`config.mk`:
```
export PLATFORM = asap7
export DESIGN_NAME = analysis_sequencer
export DESIGN_NICKNAME = d
export VERILOG_FILES = /design/src/rtl/analysis_sequencer.sv
export SDC_FILE = /design/constraint.sdc
export NUM_CORES = 1
export LEC_CHECK = 0
export ABC_CLOCK_PERIOD_IN_PS = 430
export BUFFER_PORTS_ARGS = -buffer_cell BUFx2_ASAP7_75t_R
export CORE_MARGIN = 2.5
export CORE_UTILIZATION = 35
export CORNER = TC
export DETAILED_ROUTE_END_ITERATION = 8
export PLACE_DENSITY = 0.65
export RECOVER_POWER = 100
export SYNTH_ARGS = -nofsm -noshare
export SYNTH_HDL_FRONTEND = slang
export SYNTH_SLANG_ARGS = --single-unit
export TNS_END_PERCENT = 10
```
`constraint.sdc`:
```
# times in ps, capacitances in fF
create_clock -name clk -period 430 [get_ports clk]
set_clock_uncertainty 10 [all_clocks]
set_input_delay 21.5 -clock clk [delete_from_list [all_inputs] [get_ports clk]]
set_output_delay 21.5 -clock clk [all_outputs]
set_load 1 [all_outputs]
```
`src/rtl/analysis_sequencer.sv`:
```
// Measurement-window sequencer: arms on start, accumulates in-range RR intervals,
// hands the window to the final comparator and reports or faults on a ms timeout.
module analysis_sequencer #(
  parameter int N_BEATS    = 8,
  parameter int RR_MIN_MS  = 300,
  parameter int RR_MAX_MS  = 2000,
  parameter int TIMEOUT_MS = 3000
) (
  input  logic        clk,
  input  logic        rst_n,
  input  logic        tick_1ms,
  input  logic        start,
  input  logic        abort,
  input  logic        new_rr,
  input  logic [11:0] rr_interval_ms,
  input  logic        live_flag,
  input  logic        final_done,
  output logic        live_en,
  output logic        final_start,
  output logic [15:0] rr_sum,
  output logic [3:0]  beat_count,
  output logic [3:0]  irregular_count,
  output logic [3:0]  reject_count,
  output logic [2:0]  state,
  output logic        busy,
  output logic        result_valid,
  output logic        timeout_err
);

  typedef enum logic [2:0] {
    IDLE    = 3'd0,
    ARM     = 3'd1,
    MEASURE = 3'd2,
    ANALYZE = 3'd3,
    REPORT  = 3'd4,
    FAULT   = 3'd5
  } state_t;

  localparam logic [11:0] RR_MIN   = 12'(RR_MIN_MS);
  localparam logic [11:0] RR_MAX   = 12'(RR_MAX_MS);
  localparam logic [11:0] TO_LAST  = 12'(TIMEOUT_MS - 1);
  localparam logic [3:0]  LAST_BEAT = 4'(N_BEATS - 1);

  state_t      cur_state;
  state_t      nxt_state;
  logic [11:0] ms_cnt;
  logic        clr_win;
  logic        accept;
  logic        reject;
  logic        cnt_clr;
  logic        cnt_inc;
  logic        fstart;
  logic        in_range;

  assign in_range = (rr_interval_ms >= RR_MIN) && (rr_interval_ms <= RR_MAX);
  assign state    = cur_state;

  // The timeout tick only counts when no new_rr arrives in the same cycle.
  always_comb begin
    nxt_state = cur_state;
    clr_win   = 1'b0;
    accept    = 1'b0;
    reject    = 1'b0;
    cnt_clr   = 1'b0;
    cnt_inc   = 1'b0;
    fstart    = 1'b0;
    if (abort) begin
      nxt_state = IDLE;
    end else begin
      case (cur_state)
        IDLE, REPORT, FAULT: begin
          if (start) begin
            nxt_state = ARM;
            clr_win   = 1'b1;
            cnt_clr   = 1'b1;
          end
        end
        ARM: begin
          if (new_rr) begin
            nxt_state = MEASURE;
            cnt_clr   = 1'b1;
          end else if (tick_1ms) begin
            cnt_inc = 1'b1;
            if (ms_cnt == TO_LAST) nxt_state = FAULT;
          end
        end
        MEASURE: begin
          if (new_rr) begin
            cnt_clr = 1'b1;
            if (in_range) begin
              accept = 1'b1;
              if (beat_count == LAST_BEAT) begin
                nxt_state = ANALYZE;
                fstart    = 1'b1;
              end
            end else begin
              reject = 1'b1;
            end
          end else if (tick_1ms) begin
            cnt_inc = 1'b1;
            if (ms_cnt == TO_LAST) nxt_state = FAULT;
          end
        end
        ANALYZE: begin
          if (final_done) begin
            nxt_state = REPORT;
          end else if (tick_1ms) begin
            cnt_inc = 1'b1;
            if (ms_cnt == TO_LAST) nxt_state = FAULT;
          end
        end
        default: nxt_state = IDLE;
      endcase
    end
  end

  always_ff @(posedge clk) begin
    if (!rst_n) begin
      cur_state       <= IDLE;
      ms_cnt          <= '0;
      rr_sum          <= '0;
      beat_count      <= '0;
      irregular_count <= '0;
      reject_count    <= '0;
      live_en         <= 1'b0;
      final_start     <= 1'b0;
      busy            <= 1'b0;
      result_valid    <= 1'b0;
      timeout_err     <= 1'b0;
    end else begin
      cur_state    <= nxt_state;
      final_start  <= fstart;
      live_en      <= (nxt_state == MEASURE);
      busy         <= (nxt_state == ARM) || (nxt_state == MEASURE) || (nxt_state == ANALYZE);
      result_valid <= (nxt_state == REPORT);
      timeout_err  <= (nxt_state == FAULT);

      if (cnt_clr)      ms_cnt <= '0;
      else if (cnt_inc) ms_cnt <= ms_cnt + 12'd1;

      if (clr_win) begin
        rr_sum          <= '0;
        beat_count      <= '0;
        irregular_count <= '0;
        reject_count    <= '0;
      end else if (accept) begin
        rr_sum     <= rr_sum + {4'd0, rr_interval_ms};
        beat_count <= beat_count + 4'd1;
        if (live_flag) irregular_count <= irregular_count + 4'd1;
      end else if (reject && reject_count != 4'hF) begin
        reject_count <= reject_count + 4'd1;
      end
    end
  end

endmodule

```
; ---- Word level (Yosys, flattened, before mapping)
; Index checks and enable logic that the tools add are counted.
[op_classes]
n_eq_ne = 13
mux = 30
bitwise = 5
n_reduce_logical = 12
n_addsub = 5
magnitude_cmp = 2
[op_table]
columns = op, n
row1 = $mux 3, 9
row2 = $mux 1, 18
row3 = $add 16x12->16, 1
row4 = $add 12x1->12 const B, 1
row5 = $add 4x1->4 const B, 3
row6 = $eq 12x12->1 const B, 1
row7 = $eq 3x2->1 const B, 4
row8 = $eq 3x3->1 const B, 4
row9 = $ge 12x9->1 const B, 1
row10 = $le 12x11->1 const B, 1
row11 = $pmux 3 s4, 1
row12 = $eq 3x1->1 const B, 2
row13 = $reduce_or 2->1, 3
row14 = $not 1->1, 5
row15 = $reduce_or 5->1, 1
row16 = $eq 4x3->1 const B, 1
row17 = $ne 4x4->1 const B, 1
row18 = $pmux 1 s2, 2
row19 = $reduce_and 2->1, 2
row20 = $logic_not 3->1, 1
row21 = $reduce_or 3->1, 1
row22 = $logic_and 1x1->1, 2
row23 = $logic_or 1x1->1, 2
[word_totals]
output_inout_bits = 36
elab_cells = 78
ff_bits = 48
inputBits = 20

; ---- Logic depth before layout (Yosys ltp)
; Gate-level depths: netlist of run 1.
[depth]
word_depth = 9
mapped_depth = 12
depth_no_buf = 12

; ---- Worst setup path after synthesis of run 1
; No wires, ideal clock.
[synth_timing]
path_type = register -> register
startpoint = register rr_sum[0]
endpoint = register rr_sum[11]
stages_incl_launch_ff = 13
synth_period_minus_slack_ps = 365.7
required_time_ps = 402.8
slack_ps = 64.3
setup_time_ps = 17.2
arrival_ps = 338.5
path_buffers = 0
path_cell_list = DFFHQNx1 -> INVx1 -> AND2x2 -> FAx1 -> INVx1 -> FAx1 -> INVx1 -> MAJx2 -> OA211x2 -> OA21x2 -> OA21x2 -> XNOR2x2 -> AND2x2
[synth_between]
elab_chain_len = 1
[synth_rtl]
columns = element, line
row1 = start: declaration, 20  ; output logic [15:0] rr_sum,
row2 = start signal: assignment, 147  ; rr_sum <= rr_sum + {4'd0, rr_interval_ms};
row3 = $add 16x12->16, 147
; Every way passes these cells.
; A chain may end at the register's enable or synchronous reset.

; ---- Worst setup path in the final report of run 1
[layout_timing]
startpoint = register cur_state[0], in the netlist state[0]
endpoint = register irregular_count[1]
[layout_between]
elab_chain_len = 5
word_cells_on_any_way = 11
classes_between = eq/ne: 3 / mux: 4 / reduce/logical: 4
[layout_rtl]
columns = element, line
row1 = start: declaration, 44  ; state_t cur_state;
row2 = start signal: assignment, 131  ; cur_state <= nxt_state;
row3 = $eq 3x3->1 or $logic_not 3->1 (tied branches), 70  ; case (cur_state)
row4 = $reduce_or 3->1, 70
row5 = $mux 1, 70
row6 = $mux 1, 67  ; if (abort) begin
row7 = $reduce_or 2->1 (no line), --
row8 = end signal: assignment, 149  ; if (live_flag) irregular_count <= irregular_count + 4'd1;
row9 = end: declaration, 22  ; output logic [3:0] irregular_count,
; Several ways; a longest one is shown, not always the timed one.

==> flow_metrics.tcl, run 1 <==
set metrics [dict create \
    status "completed" \
    final_hold_viol_count 0 \
    critical_path_class "reg -> reg" \
    m3_length_um 399 \
    drt-m2-wl_um 346 \
    reg2regPathDepth 7 \
    track_usage_pct 4.11 \
    end_kind "register" \
    cp.arrival_ps 425 \
    power_density_mw_per_mm2 4660 \
    crit_slowest_cell "DFFHQNx1" \
    wirelength_um 883 \
    path_cells "INVx1 -> OR5x1 -> INVx1 -> AND2x2 -> AND3x1 -> XNOR2x2 -> AND2x2" \
    syn_inst 347 \
    start_util_pct 36.2 \
    htreeDepth 2 \
    drtAntennaViolNets 0 \
    synth_commonest_cells "INVx1 (50), DFFHQNx1 (48), AND2x2 (28)" \
    grt_max_degree 27 \
    insertion_delay_ps 59 \
    synth.most_common_cell "INVx1" \
    root_buffer "BUFx4" \
    synth-main-ff-cell "DFFHQNx1" \
    num-fill-cells 611 \
    dp_cells 472 \
    rsz0062_at_grt "false" \
    io_pins 56 \
    grt_pass1_vias 2953 \
    stdcell_count 484 \
    synth_seq_cells 48 \
    seq_area_um2 14.0 \
    path_buf_inv 2 \
    min_period_ps 380 \
    fin_nets 426 \
    die_h_um 16.1 \
    maxCapViolations 0 \
    synth_seq_area_share_pct 32.5 \
    hp-class "in -> reg" \
    avgViaCountPerCell 6.44 \
    drv_slew 0 \
    power_uw 232 \
    finalSetupViolCount 0 \
    synth.area.top_cells "DFFHQNx1 (32%), XNOR2x2 (6.0%), AND2x2 (5.7%)" \
    ys_async_sr_fraction_pct 0 \
    avgSynthCellArea_um2 0.124 \
    synth_top_area_share_pct 32.5 \
    finalSetupTns_ps 0 \
    synth.cell_area_um2 43.1 \
    m4_length_um 109 \
    coreArea_um2 119 \
    port_buffers 55 \
    drt_iter0_drc 46 \
    yosysUniqueCellTypes 37 \
    finalCritPeriodShare_pct 88.4 \
    grt-ovfl-total 0 \
    peakVddDrop_mv 3.43 \
    crit_family "simple AND/OR/NAND/NOR gates" \
    multi_input_area_um2 25.8 \
    fmax_mhz 2630 \
    syn-num-nets 369 \
    cts_tree "built" \
    cp.depth 7 \
    antenna_cells 0 \
    cts_sinks 48 \
    gp_congestion 0.532 \
    path_max_fanout 17 \
    drcViolationCount 0 \
    path_clk_slew_ps 27 \
    synthToLayoutAreaGrowth_pct 15.4 \
    drtPass1Iterations 2 \
    fp-row-count 40 \
    crit_path_max_incr_delay_ps 75 \
    yosys_warnings 1 \
    synth_area_leader_cell "DFFHQNx1" \
    die_x_um 16.1 \
    holdPathStages 3 \
    cp_data_required_time_ps 475 \
    dieArea_um2 259 \
    worstSetupStartpointType "register" \
    layout-drive-gt1-share_pct 39.6 \
    slew_headroom_pct 70.3 \
    dpl.hpwl_um 708 \
    cts_buffers 5 \
    vias 3117 \
    routedWlPerCell_um 1.82 \
    p_leak_nw 47.2 \
    clockBufferDepth 2 \
    grt_pass1_wl_um 1430 \
    worst_pin_slew_ps 95.0 \
]
[worst paths after layout]
check | from | end | slack [ps]
max | state[0] | irregular_count[1] | 50
min | new_rr | final_start | 2
min reg2reg | reject_count[3] | reject_count[3] | 43
max reg2reg | state[0] | irregular_count[1] | 50
[flip-flops by register name, indices dropped and copies added (netlist names)]
signal,count
ms_cnt,12
rr_sum,16
timeout_err,1
state,3
live_en,1
result_valid,1
reject_count,4
irregular_count,4
busy,1
beat_count,4
final_start,1
[worst min-delay path: cells and delay by family]
kind | cells | cell delay, ps
buffers and inverters | 1 | 21
AND/OR/NAND/NOR | 2 | 44
[stage by stage]
stage / cell area, um2 / setup slack [ps] / hold WS [ps] / util, %
after floorplan: 43.1 / 64.3 / 19.0 / -
after global placement: 48.7 / 57.2 / 42.9 / 40.9
after detailed placement: 48.7 / 52.2 / 43.5 / 40.9
after CTS: 49.8 / 51.9 / 2.23 / 41.9
after global routing: 49.7 / 33.9 / 1.20 / 41.8
final: 49.7 / 50.0 / 2.28 / 41.8
[routing by layer]
metal / track usage [%] / share of wire, %
M3: 7.53 / 45
M5: 1.02 / 3.1
M4: 2.66 / 12
M7: 0 / 0
M6: 0 / 0
M2: 8.94 / 39
[final cells by class]
cell class,count,area share [%]
repair buffers,62,9.09
well taps,80,4.69
flip-flops and latches,48,28.1
inverters,52,4.57
multi-input cells,235,51.9
clock buffers,7,1.58
[placed cells by master (no fill, tap or decap)]
cell type / Yosys / layout
XNOR2x1: 1 / 1
NOR2x1: 5 / 5
AO31x2: 1 / 1
DFFHQNx1: 48 / 48
AO221x1: 1 / 1
XNOR2x2: 16 / 16
AND2x2: 28 / 28
AO21x1: 15 / 15
AO22x1: 4 / 4
OA21x2: 13 / 13
BUFx10: 0 / 1
AND2x4: 2 / 2
AND3x1: 27 / 27
OR5x1: 3 / 3
AOI221x1: 2 / 2
AO32x1: 2 / 2
XOR2x2: 6 / 6
OR2x2: 6 / 6
AOI211x1: 6 / 6
BUFx2: 10 / 63
FAx1: 2 / 2
AND4x1: 3 / 3
AOI22x1: 1 / 1
BUFx4: 0 / 5
OAI21x1: 17 / 17
AND5x1: 2 / 2
AOI21x1: 6 / 6
OR4x1: 4 / 4
MAJx2: 8 / 8
NAND2x1: 17 / 17
OR3x1: 24 / 25
OA211x2: 10 / 10
NOR3x1: 1 / 1
INVx1: 50 / 52
AO211x2: 1 / 1
[report_power, final]
group	switching, mW	total (mW)	leakage, nW	internal (mW)
registers	0.000517	0.132	10.5	0.132
clock network	0.0417	0.0750	0.972	0.0332
logic	0.0143	0.0245	35.8	0.0102
total	0.0565	0.232	47.2	0.175
[timing repair]
item                                   in CTS  in global routing
resized for setup                           0                  0
hold buffers                                5                  0
endpoints found under the hold margin       9                  0
setup buffers                               0                  0
[logic make-up (layout without fill, tap and decap cells)]
group,Yosys count,in the layout,share of synthesized area (%)
simple gates,123,123,26.0
compound gates,79,79,22.0
buf+inv,64,121,7.58
flops,48,48,32.5
xor+xnor,23,23,8.59
fa+ha+maj,10,10,3.38
No activity file was read; power rests on OpenSTA's default activity.
==> run 2, diff against run 1 <==
--- a/config.mk
+++ b/config.mk
@@ -12,7 +12,6 @@
 export CORNER = TC
 export DETAILED_ROUTE_END_ITERATION = 8
 export PLACE_DENSITY = 0.65
-export RECOVER_POWER = 100
 export SYNTH_ARGS = -nofsm -noshare
 export SYNTH_HDL_FRONTEND = slang
 export SYNTH_SLANG_ARGS = --single-unit
==> run 2 against run 1 <==
  * Global-route usage is the same
  * Highest routed layer unchanged
  * Hold slack lost 0.57 ps
  * Largest power group unchanged
  * Sequential share of layout area is essentially flat
  * Critical path depth grew 5
==> flow_metrics.tcl, run 2 (synthesis gave the netlist of run 1 again) <==
set metrics [dict create \
    final_hold_viol_count 0 \
    wirelength_um 888 \
    drt_iter0_drc 44 \
    cts_resized 0 \
    fp-row-count 40 \
    grt_pass1_wl_um 1430 \
    min_period_ps 377 \
    layout-drive-gt1-share_pct 40.3 \
    drt-m2-wl_um 349 \
    port_buffers 55 \
    crit_family "simple AND/OR/NAND/NOR gates" \
    num-fill-cells 613 \
    coreArea_um2 119 \
    routedWlPerCell_um 1.83 \
    worstSetupStartpointType "register" \
    insertion_delay_ps 58 \
    power_density_mw_per_mm2 4670 \
    cp.depth 12 \
    finalCritPeriodShare_pct 87.7 \
    dpl.hpwl_um 708 \
    min_from "new_rr" \
    r2r_end "rr_sum[9]" \
    power_uw 232 \
    fmax_mhz 2650 \
    hp-class "in -> reg" \
    die_x_um 16.1 \
    cts_buffers 5 \
    final_cell_mix "BUFx2 (61), INVx1 (50), DFFHQNx1 (48), AND2x2 (28), AND3x1 (27)" \
    finalSetupViolCount 0 \
    drcViolationCount 0 \
    track_usage_pct 4.11 \
    worst_pin_slew_ps 95.9 \
    crit_path_max_incr_delay_ps 59 \
    rsz0062_at_grt "false" \
    grt_pass1_vias 2953 \
    synthToLayoutAreaGrowth_pct 15.6 \
    slew_headroom_pct 70.0 \
    peakVddDrop_mv 3.46 \
    start_util_pct 36.2 \
    grt_max_degree 27 \
    vias 3154 \
    path_clk_slew_ps 27 \
    antenna_cells 0 \
    reg2regPathDepth 12 \
    holdPathStages 3 \
    fin_nets 426 \
    end_kind "register" \
    crit_top_cell "INVx1" \
    stdcell_count 484 \
    root_buffer "BUFx4" \
    drtAntennaViolNets 0 \
    m4_length_um 108 \
    cp.arrival_ps 416 \
    drv_slew 0 \
    largest_reg_flops 16 \
    top_register "rr_sum" \
    avgViaCountPerCell 6.52 \
    largestRegisters "rr_sum (16), ms_cnt (12)" \
    post-place-ws_ps 52.2 \
    m3_length_um 402 \
    cp_data_required_time_ps 469 \
    cts_sinks 48 \
    io_pins 56 \
    htreeDepth 2 \
    clockBufferDepth 2 \
    min_to "final_start" \
    dp_cells 472 \
    r2r_start "rr_sum[0]" \
    r2r_slack_ps 53 \
    critical_path_class "reg -> reg" \
    drtPass1Iterations 3 \
    path_max_fanout 3 \
    status "completed" \
    p_leak_nw 47.5 \
    path_buf_inv 3 \
    grt-ovfl-total 0 \
    setup_ws_ps 53.0 \
    path_cells "INVx1 -> AND2x2 -> FAx1 -> INVx1 -> FAx1 -> INVx1 -> MAJx2 -> OA211x2 -> OR3x1 -> AND3x1 -> XNOR2x2 -> AND2x2" \
    finalSetupTns_ps 0 \
    dieArea_um2 259 \
    gp_congestion 0.532 \
    die_h_um 16.1 \
    maxCapViolations 0 \
    crit_slowest_cell "DFFHQNx1" \
    final_common_cell "BUFx2" \
    cts_tree "built" \
]
[run 2: cell types whose count changed in the layout (fill, tap and decap cells not counted)]
cell	before	now
BUFx2	63	61
BUFx3	0	2
INVx1	52	50
INVx2	0	2
OR3x1	25	24
OR3x2	0	1
[run 2: power breakdown]
part | internal [mW] | total (mW) | switching (mW)
logic | 0.0102 | 0.0246 | 0.0143
clock network | 0.0332 | 0.0755 | 0.0423
registers | 0.132 | 0.132 | 0.000549
total | 0.175 | 0.232 | 0.0571
[run 2: how the worst max path moves through the flow]
stage               startpoint          to  slack (ps)
finish               rr_sum[0]   rr_sum[9]          53
detailed placement   rr_sum[0]   rr_sum[9]          52
global placement     rr_sum[0]  rr_sum[11]          57
floorplan            rr_sum[0]  rr_sum[11]          64
CTS                  rr_sum[0]   rr_sum[9]          52
global route         rr_sum[0]   rr_sum[9]          34
[run 2: routing by layer]
| layer | vias to the layer above | GRT usage (%) | share of wire, % |
|---|---|---|---|
| M7 | - | 0 | 0 |
| M6 | 0 | 0 | 0 |
| M5 | 0 | 1.02 | 3.0 |
| M4 | 30 | 2.66 | 12 |
| M3 | 158 | 7.53 | 45 |
| M2 | 1681 | 8.94 | 39 |
| M1 | 1285 | - | - |
[run 2: repair_timing]
action | in CTS | in global routing
endpoints found under the hold margin | 9 | 0
setup buffers | 0 | 0
hold buffers | 5 | 0
[run 2: layout make-up]
type	instances	area [um2]	area share [%]
multi-input combinational	235	25.8	51.9
clock buffer	7	0.787	1.58
timing repair buffer	62	4.55	9.13
tap	80	2.33	4.68
inverter	52	2.30	4.63
sequential	48	14.0	28.1
[run 2: worst min-delay path: stages]
cell and delay [ps]:
BUFx2 22, AND5x1 25, AND2x2 19
[run 2: stage by stage]
stage          hold slack, ps  utilization, %  area [um2]
2_1_floorplan            19.0               -        43.1
3_3_place_gp             42.9            40.9        48.7
3_5_place_dp             43.5            40.9        48.7
4_1_cts                  2.23            41.9        49.8
5_1_grt                  1.20            41.9        49.8
6_report                 1.71            41.9        49.8
==> run 3, diff against run 2 <==
--- a/config.mk
+++ b/config.mk
@@ -12,6 +12,7 @@
 export CORNER = TC
 export DETAILED_ROUTE_END_ITERATION = 8
 export PLACE_DENSITY = 0.65
+export RECOVER_POWER = 50
 export SYNTH_ARGS = -nofsm -noshare
 export SYNTH_HDL_FRONTEND = slang
 export SYNTH_SLANG_ARGS = --single-unit
==> run 3 against run 2 <==
  * Hold slack did not move
  * Fmax fell by 0.66%
  * Register-to-register slack got worse by 2 ps
  * Non-clock buffer count stayed put
  * Clock-buffer cell count is the same
  * First-iteration DRC count unchanged
  * Utilization hardly changed
  * Worst setup slack got worse by 2.5 ps
  * Clock power barely moved
  * Combinational power hardly changed
  * Sequential share of layout area hardly changed
==> flow_metrics.tcl, run 3 (synthesis gave the netlist of run 1 again) <==
set metrics [dict create \
    worstSetupStartpointType "register" \
    htreeDepth 2 \
    final_cell_mix "BUFx2 (61), INVx1 (52), DFFHQNx1 (48), AND2x2 (28), AND3x1 (27)" \
    hp-class "in -> reg" \
    finalSetupTns_ps 0 \
    maxCapViolations 0 \
    cts_setup_buffers 0 \
    routedWlPerCell_um 1.83 \
    clockBufferDepth 2 \
    root_buffer "BUFx4" \
    dp_cells 472 \
    reg2regPathDepth 7 \
    finalCritPeriodShare_pct 88.2 \
    p_leak_nw 47.4 \
    power_density_mw_per_mm2 4670 \
    end_kind "register" \
    largestRegisters "rr_sum (16), ms_cnt (12)" \
    r2r_end "irregular_count[1]" \
    dieArea_um2 259 \
    path_max_fanout 17 \
    holdPathStages 3 \
    final_hold_viol_count 0 \
    cp.arrival_ps 425 \
    status "completed" \
    slew_headroom_pct 70.0 \
    largest_reg_flops 16 \
    wirelength_um 888 \
    cts_resized 0 \
    fp-row-count 40 \
    cts_buffers 5 \
    dpl_cell_area_um2 48.7 \
    avgViaCountPerCell 6.52 \
    port_buffers 55 \
    final_common_cell "BUFx2" \
    grt-ovfl-total 0 \
    die_x_um 16.1 \
    dpl.hpwl_um 708 \
    worst_pin_slew_ps 95.9 \
    synthToLayoutAreaGrowth_pct 15.5 \
    finalSetupViolCount 0 \
    layout-drive-gt1-share_pct 39.9 \
    track_usage_pct 4.11 \
    path_clk_slew_ps 27 \
    top_register "rr_sum" \
    vias 3154 \
    grt_max_degree 27 \
    antenna_cells 0 \
    drt_iter0_drc 44 \
    grt_pass1_wl_um 1430 \
    die_h_um 16.1 \
    io_pins 56 \
    min_from "new_rr" \
    min_to "final_start" \
    holdBufCountCts 5 \
    gp_congestion 0.532 \
    fmax_mhz 2640 \
    rsz0062_at_grt "false" \
    r2r_start "state[0]" \
    r2r_slack_ps 51 \
    drtPass1Iterations 3 \
    drv_slew 0 \
    cp_data_required_time_ps 476 \
    grt_pass1_vias 2953 \
    coreArea_um2 119 \
    postLayoutCellArea_um2 49.8 \
    insertion_delay_ps 58 \
    fin_nets 426 \
    power_uw 232 \
    drcViolationCount 0 \
    stdcell_count 484 \
    cts_sinks 48 \
    fin_util_pct 41.8 \
    cts_tree "built" \
    start_util_pct 36.2 \
    min_period_ps 379 \
    peakVddDrop_mv 3.46 \
    drtAntennaViolNets 0 \
    critical_path_class "reg -> reg" \
]
run 3: cell types whose count changed in the layout (fill, tap and decap cells not counted):
cell   before  now
INVx2       2    0
INVx1      50   52
run 3: worst max path at each step:
stage,startpoint,to,slack [ps]
after floorplan,rr_sum[0],rr_sum[11],64
after global placement,rr_sum[0],rr_sum[11],57
after detailed placement,rr_sum[0],rr_sum[9],52
after CTS,rr_sum[0],rr_sum[9],52
after global routing,rr_sum[0],rr_sum[9],34
final,state[0],irregular_count[1],51
run 3: worst max-delay path, stage by stage (launching register included):
cell	delay, ps
DFFHQNx1	75
INVx1	37
OR5x1	59
INVx1	33
AND2x2	57
AND3x1	45
XNOR2x2	39
AND2x2	19
run 3: power breakdown:
group          internal [mW]  switching [mW]
Sequential             0.132        0.000511
Combinational         0.0102          0.0143
Clock                 0.0332          0.0423
run 3: through the flow:
step                      worst slack, ps  hold slack (ps)
final                                50.5             1.71
after global routing                 33.9             1.20
after CTS                            51.9             2.23
after detailed placement             52.2             43.5
after global placement               57.2             42.9
after floorplan                      64.3             19.0
run 3: cell type report:
type                    instances  area, um2
clock buffers                   7      0.787
fillers                       613       69.2
inverters                      52       2.27
multi-input cells             235       25.8
flip-flops and latches         48       14.0
well taps                      80       2.33
repair buffers                 62       4.55
run 3: metal layers:
layer  global-route usage (%)  wire length [um]  vias to the layer above
M7                          0                 0                        -
M6                          0                 0                        0
M5                       1.02                27                        0
M4                       2.66               108                       30
M3                       7.53               402                      158
M2                       8.94               349                     1681
M1                          -                 -                     1285
